--- src/rtl/sbox_layer_ctrl_pkg.sv ---
// Shared definitions for the uBlock nonlinear-layer sequencer: FSM encoding,
// default geometry and the unshared S-box reference table.
package sbox_layer_ctrl_pkg;

    typedef enum logic [1:0] {
        ST_IDLE  = 2'd0,
        ST_RUN   = 2'd1,
        ST_DRAIN = 2'd2,
        ST_DONE  = 2'd3
    } layer_state_t;

    localparam int DEF_NIBBLES  = 32;
    localparam int DEF_SBOX_LAT = 2;

    // Nibble i holds S(i): {7,4,9,C,B,A,D,8,F,E,1,6,0,3,2,5}
    localparam logic [63:0] UBLOCK_SBOX_TABLE = 64'h5230_61EF_8DAB_C947;

    function automatic logic [3:0] ublock_sbox(input logic [3:0] x);
        return UBLOCK_SBOX_TABLE[{x, 2'b00} +: 4];
    endfunction

endpackage

--- src/rtl/sbox_layer_ctrl_valid.sv ---
// Fixed-latency {valid, tag} shift register that mirrors the external S-box
// pipeline so each result can be routed back to the nibble it came from.
module sbox_valid_pipe
    import sbox_layer_ctrl_pkg::*;
#(
    parameter int LAT   = DEF_SBOX_LAT,
    parameter int TAG_W = 5
) (
    input  logic             clk,
    input  logic             rst,
    input  logic             push_valid,
    input  logic [TAG_W-1:0] push_tag,
    output logic             head_valid,
    output logic [TAG_W-1:0] head_tag
);

    genvar gi;
    generate
        for (gi = 0; gi < LAT; gi++) begin : g_stage
            logic             valid_reg;
            logic [TAG_W-1:0] tag_reg;

            if (gi == 0) begin : g_first
                always_ff @(posedge clk) begin
                    if (rst) begin
                        valid_reg <= 1'b0;
                        tag_reg   <= '0;
                    end else begin
                        valid_reg <= push_valid;
                        tag_reg   <= push_tag;
                    end
                end
            end else begin : g_next
                always_ff @(posedge clk) begin
                    if (rst) begin
                        valid_reg <= 1'b0;
                        tag_reg   <= '0;
                    end else begin
                        valid_reg <= g_stage[gi-1].valid_reg;
                        tag_reg   <= g_stage[gi-1].tag_reg;
                    end
                end
            end
        end
    endgenerate

    assign head_valid = g_stage[LAT-1].valid_reg;
    assign head_tag   = g_stage[LAT-1].tag_reg;

endmodule

--- src/rtl/sbox_layer_ctrl.sv ---
// Streams both shares of the state through one external shared S-box, a nibble
// per guarded issue, and writes the delayed results back into the same nibble.
module sbox_layer_ctrl
    import sbox_layer_ctrl_pkg::*;
#(
    parameter int NIBBLES  = DEF_NIBBLES,
    parameter int SBOX_LAT = DEF_SBOX_LAT
) (
    input  logic                   clk,
    input  logic                   rst,
    input  logic                   start,
    input  logic [4*NIBBLES-1:0]   state0_in,
    input  logic [4*NIBBLES-1:0]   state1_in,
    input  logic [3:0]             rnd_in,
    input  logic                   rnd_valid,
    output logic                   rnd_req,
    output logic [3:0]             sb_in0,
    output logic [3:0]             sb_in1,
    output logic [3:0]             sb_guards,
    input  logic [3:0]             sb_out0,
    input  logic [3:0]             sb_out1,
    output logic                   busy,
    output logic                   done,
    output logic [4*NIBBLES-1:0]   state0_out,
    output logic [4*NIBBLES-1:0]   state1_out
);

    localparam int CNT_W = $clog2(NIBBLES + 1);
    localparam int IDX_W = (NIBBLES > 1) ? $clog2(NIBBLES) : 1;

    layer_state_t     state_reg, state_next;
    logic [3:0]       sh0_reg [NIBBLES];
    logic [3:0]       sh1_reg [NIBBLES];
    logic [CNT_W-1:0] issue_cnt_reg;
    logic [CNT_W-1:0] retire_cnt_reg;
    logic [IDX_W-1:0] issue_idx;
    logic [IDX_W-1:0] head_tag;
    logic             head_valid;
    logic             issue;

    // Only meaningful in RUN, where issue_cnt is always below NIBBLES.
    assign issue_idx = issue_cnt_reg[IDX_W-1:0];

    sbox_valid_pipe #(
        .LAT   (SBOX_LAT),
        .TAG_W (IDX_W)
    ) u_valid_pipe (
        .clk        (clk),
        .rst        (rst),
        .push_valid (issue),
        .push_tag   (issue_idx),
        .head_valid (head_valid),
        .head_tag   (head_tag)
    );

    always_comb begin
        state_next = state_reg;
        rnd_req    = 1'b0;
        issue      = 1'b0;
        busy       = 1'b0;
        done       = 1'b0;
        sb_in0     = 4'h0;
        sb_in1     = 4'h0;
        sb_guards  = 4'h0;
        case (state_reg)
            ST_IDLE: begin
                if (start) state_next = ST_RUN;
            end
            ST_RUN: begin
                busy    = 1'b1;
                rnd_req = 1'b1;
                // Shares are only put on the S-box bus together with fresh guards.
                if (rnd_valid) begin
                    issue     = 1'b1;
                    sb_in0    = sh0_reg[issue_idx];
                    sb_in1    = sh1_reg[issue_idx];
                    sb_guards = rnd_in;
                    if (issue_cnt_reg == CNT_W'(NIBBLES - 1)) state_next = ST_DRAIN;
                end
            end
            ST_DRAIN: begin
                busy = 1'b1;
                if (head_valid && retire_cnt_reg == CNT_W'(NIBBLES - 1)) state_next = ST_DONE;
            end
            ST_DONE: begin
                done       = 1'b1;
                state_next = ST_IDLE;
            end
            default: state_next = ST_IDLE;
        endcase
    end

    always_ff @(posedge clk) begin
        if (rst) begin
            state_reg      <= ST_IDLE;
            issue_cnt_reg  <= '0;
            retire_cnt_reg <= '0;
            for (int i = 0; i < NIBBLES; i++) begin
                sh0_reg[i] <= 4'h0;
                sh1_reg[i] <= 4'h0;
            end
        end else begin
            state_reg <= state_next;
            if (state_reg == ST_IDLE && start) begin
                issue_cnt_reg  <= '0;
                retire_cnt_reg <= '0;
                for (int i = 0; i < NIBBLES; i++) begin
                    sh0_reg[i] <= state0_in[4*i +: 4];
                    sh1_reg[i] <= state1_in[4*i +: 4];
                end
            end else begin
                if (issue) issue_cnt_reg <= issue_cnt_reg + CNT_W'(1);
                if (head_valid) begin
                    retire_cnt_reg <= retire_cnt_reg + CNT_W'(1);
                    for (int i = 0; i < NIBBLES; i++) begin
                        if (head_tag == IDX_W'(i)) begin
                            sh0_reg[i] <= sb_out0;
                            sh1_reg[i] <= sb_out1;
                        end
                    end
                end
            end
        end
    end

    genvar gi;
    generate
        for (gi = 0; gi < NIBBLES; gi++) begin : g_pack
            assign state0_out[4*gi +: 4] = sh0_reg[gi];
            assign state1_out[4*gi +: 4] = sh1_reg[gi];
        end
    endgenerate

endmodule

--- config.mk ---
export PLATFORM = ihp-sg13g2
export DESIGN_NAME = sbox_layer_ctrl
export DESIGN_NICKNAME = d
export VERILOG_FILES = /design/src/rtl/sbox_layer_ctrl_pkg.sv /design/src/rtl/sbox_layer_ctrl_valid.sv /design/src/rtl/sbox_layer_ctrl.sv
export SDC_FILE = /design/constraint.sdc
export NUM_CORES = 1
export LEC_CHECK = 0
export BUFFER_PORTS_ARGS = -buffer_cell sg13g2_buf_2
export CORE_UTILIZATION = 49
export DETAILED_ROUTE_END_ITERATION = 6
export GPL_ROUTABILITY_DRIVEN = 0
export PLACE_DENSITY = 0.81
export SLEW_MARGIN = 25
export SYNTH_ARGS = -nofsm -noshare
export SYNTH_HDL_FRONTEND = slang
export SYNTH_SLANG_ARGS = --single-unit
export TNS_END_PERCENT = 5
--- constraint.sdc ---
create_clock -name clk -period 3.7 [get_ports clk]
set_input_delay 1.11 -clock clk [delete_from_list [all_inputs] [get_ports clk]]
set_output_delay 1.11 -clock clk [all_outputs]
set_load 0.02 [all_outputs]
Yosys cells after proc, flatten, opt, wreduce, memory -nomap -nowiden
Memory sizes are Yosys's and may differ from the RTL's. A register that Yosys moved wholly into a read port is not among the register bits.
Index checks and enable logic that the tools add are counted.
- bits in registers: 26
- bits in latches: 0
- memory bits (writable): 256
- ROM bits: 0
- input port bits: 272
- output and inout bits: 271
- word-level logic and storage cells: 499
- memories: 2
- add/subtract/negate cells: 2
- $mul: 0
- div/mod/pow operators: 0
- order comparisons: 0
- eq/ne operators: 40
- shift-type cells: 0
- multiplexer cells: 313
- bitwise operators: 128
- reduce and logical (&&, ||, !) cells: 7
- memories (memory ; words ; width ; read ports ; clocked after Yosys merged registers in ; wr ports ; line ; RTL):
    sh0_reg ; 32 ; 4 ; 33 ; 1 ; 32 ; sbox_layer_ctrl.sv:32 ; logic [3:0] sh0_reg [NIBBLES];
    sh1_reg ; 32 ; 4 ; 33 ; 1 ; 32 ; sbox_layer_ctrl.sv:33 ; logic [3:0] sh1_reg [NIBBLES];
- operator list (operator ; number):
    $mux W4 ; 134
    $mux W1 ; 170
    $or A1 B1 Y1 ; 128
    $eq A5 B5 Y1 const B ; 16
    $eq A5 B4 Y1 const B ; 8
    $eq A5 B3 Y1 const B ; 4
    $mux W5 ; 4
    $add A6 B1 Y6 const B ; 2
    $eq A6 B5 Y1 const B ; 2
    $eq A5 B2 Y1 const B ; 2
    $mux W2 ; 4
    $ne A2 B2 Y1 const B ; 4
    $pmux W2 S4 ; 1
    $eq A5 B1 Y1 const B ; 1
    $logic_not A5 Y1 ; 1
    $eq A2 B2 Y1 const B ; 2
    $reduce_and A4 Y1 ; 1
    $reduce_or A2 Y1 ; 2
    $eq A2 B1 Y1 const B ; 1
    $logic_and A1 B1 Y1 ; 2
    $logic_not A2 Y1 ; 1

Logic depth before layout (Yosys ltp)
Gate-level depths: netlist of the first run.
- word-level depth: 7
- mapped depth: 9
- depth with buffers taken out: 5

By module
From an unflattened synthesis of the first run, not the netlist that was laid out.
- cells, all modules: 1789
- area, all modules: 31747.5 µm²
- modules (own cells, without submodules) (module ; instances ; cells each ; area each (µm²) ; seq. area each (µm²)):
    sbox_layer_ctrl ; 1 ; 1763 ; 30961.8 ; 13471.9
    sbox_valid_pipe ; 1 ; 26 ; 785.6 ; 587.9

Worst setup path after synthesis of the first run
No wires, ideal clock.
- kind: input to output
- start point: input rnd_valid
- end point: output sb_in0[0]
- arrival time: 1.633 ns
- required time: 2.590 ns
- slack: 0.957 ns
- stages: 4
- buffers on the path: 1
- cell sequence: and2_1 buf_2 o21ai_1 nor4_1
- word-level cells in the longest chain between the ends: 2
- RTL lines (what ; line ; RTL):
    start, declared ; sbox_layer_ctrl.sv:15 ; input logic rnd_valid,
    $mux W4 ; sbox_layer_ctrl.sv:73 ; if (rnd_valid) begin
    $mux W4 ; sbox_layer_ctrl.sv:65 ; case (state_reg)
    end, declared ; sbox_layer_ctrl.sv:17 ; output logic [3:0] sb_in0,
No other way between the ends.

==> flow_metrics.env, run 1 <==
export IMPL_status="finished clean"
export IMPL_antenna_found_initial=0
export IMPL_max_freq_mhz=304
export IMPL_ys_warn_count=1
export IMPL_synth_avg_cell_area_um2=17.9
export IMPL_powerDensity_mw_per_mm2=216
export IMPL_hold_path_cell_count=1
export IMPL_portBuffers=542
export IMPL_cp_start_kind="register"
export IMPL_drv_fanout=0
export IMPL_design_portCount=543
export IMPL_worstPathRequired_ns=2.59
export IMPL_placed_area_mm2=0.0380
export IMPL_timing_reg2reg_setup_slack_ns=1.65
export IMPL_clock_sinks=287
export IMPL_rsz0062_at_grt="false"
export IMPL_cap_violations=0
export IMPL_grt_pass1_wl_um=137000
export IMPL_hp_start="u_valid_pipe.g_stage[0].valid_reg$_SDFF_PP0_"
export IMPL_rows=67
export IMPL_cts_max_level=3
export IMPL_stdcell_area_mm2=0.0400
export IMPL_clk_pin_slew_worst_paths_ns=0.03
export IMPL_start_util_pct=49.8
export IMPL_viasPerCell=6.27
export IMPL_cpLargestDelayFamily="buffers and inverters"
export IMPL_finalClockSkew_ns=0.0136
export IMPL_critPathMaxFanout=8
export IMPL_p_total_uw=8650
export IMPL_grt_remaining_overflow=0
export IMPL_timing_rr_start="state_reg[1]$_SDFFE_PP0P_"
export IMPL_cts_tree="built"
export IMPL_fin_nets=2951
export IMPL_worstSkewPairLatency_ns=0.31
export IMPL_cts_made_buffers=45
export IMPL_hp_class="reg -> reg"
export IMPL_cp_end_kind="primary output"
export IMPL_preCtsSetupSlack_ns=0.475
export IMPL_dr_wl_metal4_um=5750
export IMPL_reg2reg_depth=8
export IMPL_n_tap_cell=0
export IMPL_grt_max_degree=9
export IMPL_drive_above_1_share_pct=23.4
export IMPL_dpl_hpwl_um=80600
export IMPL_period_minus_slack_ns=3.29
export IMPL_antenna_cells=0
export IMPL_hold_buffers=0
export IMPL_critPathSlowestCell="dfrbpq_1"
export IMPL_path_cells="buf_4 > buf_1 > mux4_1 > mux2_1 > o21ai_1 > a221oi_1 > buf_2"
export IMPL_metal2_length_um=49500
export IMPL_reg2reg_to="sh1_reg[9][2]$_SDFFCE_PN0P_"
export IMPL_setup_viol=0
export IMPL_min_to="u_valid_pipe.head_valid$_SDFF_PP0_"
export IMPL_hold_viol_final=0
export IMPL_vias=16800
export IMPL_synth_seq_cells=287
export IMPL_drtPass1Iterations=5
export IMPL_fin_ws_ns=0.408
export IMPL_drt_iter0_markers=1529
export IMPL_grtUsageTotal_pct=14.4
export IMPL_crit_arrival_ns=2.18
export IMPL_die_area_mm2=0.0850
export IMPL_wl_um=98200
export IMPL_dieHeight_um=292
export IMPL_cts_resized=0
export IMPL_synthCells=1805
export IMPL_path_buf_inv=3
export IMPL_synth_distinct_cells=37
export IMPL_max_slew_margin_pct=63.2
export IMPL_maxSlewViolCount=0
export IMPL_utilization_pct=61.8
export IMPL_max_clock_path_buffers=3
export IMPL_path_class="reg -> out"
export IMPL_syn_to_final_growth_pct=24.1
export IMPL_peakVddDrop_mv=3.41
export IMPL_worst_pin_slew_ns=0.923
export IMPL_grt_pass1_vias=16300
export IMPL_fill_cells=3331
export IMPL_drt_wirelength_per_cell_um=36.6
export IMPL_fin_crit_sh_pct=89.0
export IMPL_synth_area_mm2=0.0323
export IMPL_power_leakage_uw=1.79
export IMPL_slowest_delay_ns=0.38
export IMPL_finalSetupTns_ns=0
export IMPL_cts_root_buf="buf_8"
export IMPL_drc=0
export IMPL_dr_wl_metal3_um=43000
export IMPL_ys_seq_area_share_pct=43.6
export IMPL_die_w_um=292
export IMPL_ant_nets=0
export IMPL_core_area_mm2=0.0648
export IMPL_postCtsSetupBuffers=0
export IMPL_synth_ff_type="dfrbpq_1"
## logic make-up (layout without fill, tap and decap cells)
| group | after synthesis | after routing | share of synthesized area (%) |
|---|---|---|---|
| simple gates | 758 | 758 | 19.0 |
| mux | 312 | 312 | 21.6 |
| flops | 287 | 287 | 43.6 |
| buf+inv | 219 | 810 | 8.88 |
| compound gates | 215 | 215 | 6.31 |
| xor+xnor | 13 | 13 | 0.585 |
| other cells | 1 | 287 | 0.0225 |
## final cells by class
| class | instances | area [um2] | area share, % |
|---|---|---|---|
| multi-input combinational | 1298 | 15300 | 38.3 |
| sequential | 287 | 14100 | 35.1 |
| timing repair buffer | 753 | 6490 | 16.2 |
| tie | 287 | 2080 | 5.20 |
| clock buffer | 49 | 2030 | 5.06 |
| inverter | 7 | 38.1 | 0.0952 |
| clock inverter | 1 | 5.44 | 0.0136 |
## worst register-to-register path, stage delays in order, from the launching register on
cell,delay (ns)
dfrbpq_1,0.22
nand2b_2,0.14
nor2_1,0.55
buf_4,0.32
buf_1,0.18
buf_1,0.21
nand2_1,0.11
a21oi_1,0.09
mux2_1,0.11
## cell usage after synthesis, types with 2 or more instances
master / instances / area share, %
nand2_1: 295 / 6.6
nor2_1: 229 / 5.2
nand2b_1: 17 / 0.48
buf_4: 55 / 2.5
or2_1: 2 / 0.056
nand4_1: 17 / 0.57
nor3_2: 11 / 0.56
o21ai_1: 25 / 0.70
a221oi_1: 6 / 0.27
mux2_1: 247 / 14
buf_8: 42 / 3.1
xnor2_1: 6 / 0.27
xor2_1: 7 / 0.32
nor4_2: 2 / 0.14
buf_16: 3 / 0.42
inv_1: 7 / 0.12
buf_2: 48 / 1.4
and2_1: 10 / 0.28
buf_1: 64 / 1.4
and4_1: 6 / 0.27
nand3_1: 29 / 0.82
dfrbpq_1: 287 / 44
nor2b_1: 32 / 0.90
mux4_1: 65 / 7.7
and3_1: 2 / 0.079
nor2_2: 6 / 0.20
nor4_1: 8 / 0.27
nor3_1: 87 / 2.4
a21oi_1: 157 / 4.4
a22oi_1: 26 / 0.87
## worst max path at each step
stage | start | slack (ns) | end | depth (start not counted)
5_1_grt | register | 0.21 | sb_in1[3] | 7
6_report | register | 0.41 | sb_in1[3] | 7
4_1_cts | register | 0.33 | sb_in1[3] | 7
3_5_place_dp | rnd_valid | 0.48 | sb_in1[3] | 6
2_1_floorplan | rnd_valid | 0.96 | sb_in0[0] | 4
3_3_place_gp | rnd_valid | 0.50 | sb_in1[3] | 6
## power by group
| group | switching (uW) | internal (uW) |
|---|---|---|
| Clock | 957 | 1740 |
| Sequential | 156 | 4500 |
| Combinational | 716 | 570 |
| Total | 1830 | 6820 |
## placed cells by master (no fill, tap or decap), types with 2 or more instances in the layout
cell type / instances
nor2_2: 6
buf_1: 199
mux4_1: 65
a221oi_1: 6
tiehi: 287
nor3_1: 87
buf_8: 9
or2_1: 2
nand3_1: 29
a21oi_1: 157
nor2_1: 229
nor2b_1: 32
nand2b_1: 17
buf_16: 40
nor4_2: 2
o21ai_1: 25
and2_1: 10
nand4_1: 17
and4_1: 6
inv_1: 8
dfrbpq_1: 287
and3_1: 2
nor4_1: 8
mux2_1: 247
a22oi_1: 26
nand2_1: 295
buf_4: 4
buf_2: 550
xor2_1: 7
xnor2_1: 6
nor3_2: 11
## metrics by stage
step / instances / hold slack [ns]
finish: 2682 / 0.253
global route: 2682 / 0.263
CTS: 2682 / 0.257
detailed placement: 2632 / 0.252
global placement: 2632 / 0.250
floorplan: 2091 / 0.246
## routing by layer
layer	part of all wire [%]	up-vias	GRT usage, %
Metal1	-	7978	-
Metal2	50	8084	36.0
Metal5	0	-	0
Metal4	5.9	0	0.669
Metal3	44	763	22.4
No activity file was read; power rests on OpenSTA's default activity.
==> run 2, diff against run 1 <==
- CORE_UTILIZATION: 49 -> 59
- PLACE_DENSITY: 0.81 -> 0.94
==> run 2 against run 1 <==
Compared with the run above:
- final area shrank 0.13%
- total power is essentially flat
- non-clock buffer count shrank 4
- die area shrank 15%
- via count grew 3.9%
- worst setup slack lost 0.043 ns
- sequential power is essentially flat
- first-iteration DRC count grew 11%
- critical path type is now in -> out
- largest cell class unchanged
- highest routed layer is now Metal5
==> flow_metrics.env, run 2 (same netlist as run 1, synthesis figures left out) <==
export IMPL_max_clock_path_buffers=3
export IMPL_dieHeight_um=269
export IMPL_rsz0062_at_grt="false"
export IMPL_worst_pin_slew_ns=0.764
export IMPL_crit_arrival_ns=2.22
export IMPL_fin_crit_sh_pct=90.1
export IMPL_powerDensity_mw_per_mm2=216
export IMPL_placed_area_mm2=0.0379
export IMPL_cts_max_level=3
export IMPL_worstSkewPairLatency_ns=0.31
export IMPL_maxSlewViolCount=0
export IMPL_finalSetupTns_ns=0
export IMPL_path_cells="buf_2 > and2_1 > buf_1 > o21ai_1 > a221oi_1 > buf_2"
export IMPL_drive_above_1_share_pct=23.3
export IMPL_critPathMaxFanout=7
export IMPL_drt_wirelength_per_cell_um=37.2
export IMPL_slowest_delay_ns=0.27
export IMPL_grt_remaining_overflow=0
export IMPL_critPathSlowestCell="buf_1"
export IMPL_max_freq_mhz=300
export IMPL_peakVddDrop_mv=4.77
export IMPL_grt_pass1_wl_um=142000
export IMPL_path_buf_inv=3
export IMPL_hold_viol_final=0
export IMPL_hold_buffers=0
export IMPL_grt_max_degree=9
export IMPL_cts_root_buf="buf_8"
export IMPL_drc=0
export IMPL_portBuffers=542
export IMPL_drv_fanout=0
export IMPL_start_util_pct=60.0
export IMPL_fill_cells=2187
export IMPL_vias=17500
export IMPL_cts_tree="built"
export IMPL_core_area_mm2=0.0538
export IMPL_drt_iter0_markers=1697
export IMPL_status="finished clean"
export IMPL_stdcell_area_mm2=0.0400
export IMPL_postCtsSetupBuffers=0
export IMPL_final_cells=2678
export IMPL_path_class="in -> out"
export IMPL_holdWs_ns=0.257
export IMPL_mostFrequentLayoutCells="549 x buf_2, 295 x nand2_1, 287 x dfrbpq_1, 287 x tiehi, 247 x mux2_1"
export IMPL_cap_violations=0
export IMPL_antenna_cells=0
export IMPL_clk_pin_slew_worst_paths_ns=0.03
export IMPL_finalClockSkew_ns=0.0105
export IMPL_clock_sinks=287
export IMPL_cts_resized=0
export IMPL_grtUsageTotal_pct=17.5
export IMPL_fin_nets=2947
export IMPL_grt_pass1_vias=16800
export IMPL_design_portCount=543
export IMPL_die_w_um=269
export IMPL_antenna_found_initial=0
export IMPL_power_leakage_uw=1.17
export IMPL_wl_um=99700
export IMPL_max_slew_margin_pct=69.5
export IMPL_worstPathRequired_ns=2.59
export IMPL_cp_start_kind="input port"
export IMPL_cp_end_kind="primary output"
export IMPL_cts_made_buffers=45
export IMPL_final_common_cell="buf_2"
export IMPL_p_total_uw=8650
export IMPL_syn_to_final_growth_pct=23.9
export IMPL_rows=61
export IMPL_ant_nets=0
export IMPL_n_tap_cell=0
export IMPL_hp_class="reg -> reg"
export IMPL_drtPass1Iterations=5
export IMPL_setup_viol=0
export IMPL_viasPerCell=6.53
export IMPL_cpLargestDelayFamily="buffers and inverters"
export IMPL_timing_reg2reg_setup_slack_ns=1.78
export IMPL_period_minus_slack_ns=3.33
export IMPL_die_area_mm2=0.0723
export IMPL_dp_cells=2628
export IMPL_dpl_hpwl_um=80200
export IMPL_cpMostUsedCell="buf_2"
==> run 2: cell type report <==
type | instances | area (um2) | share of cell area (%)
Sequential cell | 287 | 14100 | 35.2
Clock buffer | 49 | 2030 | 5.07
Timing Repair Buffer | 749 | 6440 | 16.1
Tie cell | 287 | 2080 | 5.21
Clock inverter | 1 | 5.44 | 0.0136
Multi-Input combinational cell | 1298 | 15300 | 38.3
Inverter | 7 | 38.1 | 0.0953
==> run 2: metal layers <==
layer   routed length [um]  track usage, %
Metal5                  98               0
Metal4               10200            2.71
Metal3               41300            25.7
Metal2               48100            43.6
==> run 2: per-stage QoR <==
| stage | setup WS (ns) | utilization [%] |
|---|---|---|
| after floorplan | 0.957 | - |
| after detailed placement | 0.373 | 70.5 |
| final | 0.365 | 74.3 |
| after global routing | 0.295 | 74.3 |
| after CTS | 0.368 | 74.3 |
| after global placement | 0.408 | 70.5 |
==> run 2: worst paths after layout <==
kind / startpoint / end / cells past startpoint
worst min-delay path: u_valid_pipe.g_stage[0].tag_reg[0]$_SDFF_PP0_ / u_valid_pipe.head_tag[0]$_SDFF_PP0_ / 1
worst max register to register: u_valid_pipe.head_tag[1]$_SDFF_PP0_ / sh1_reg[6][0]$_SDFFCE_PN0P_ / 4
worst max-delay path: rnd_valid / sb_in1[3] / 6
worst min register to register: u_valid_pipe.g_stage[0].tag_reg[0]$_SDFF_PP0_ / u_valid_pipe.head_tag[0]$_SDFF_PP0_ / 1
==> run 2: power breakdown <==
part	total, uW	internal (uW)	switching, uW
combinational	1300	568	734
clock	2690	1740	945
sequential	4660	4500	155
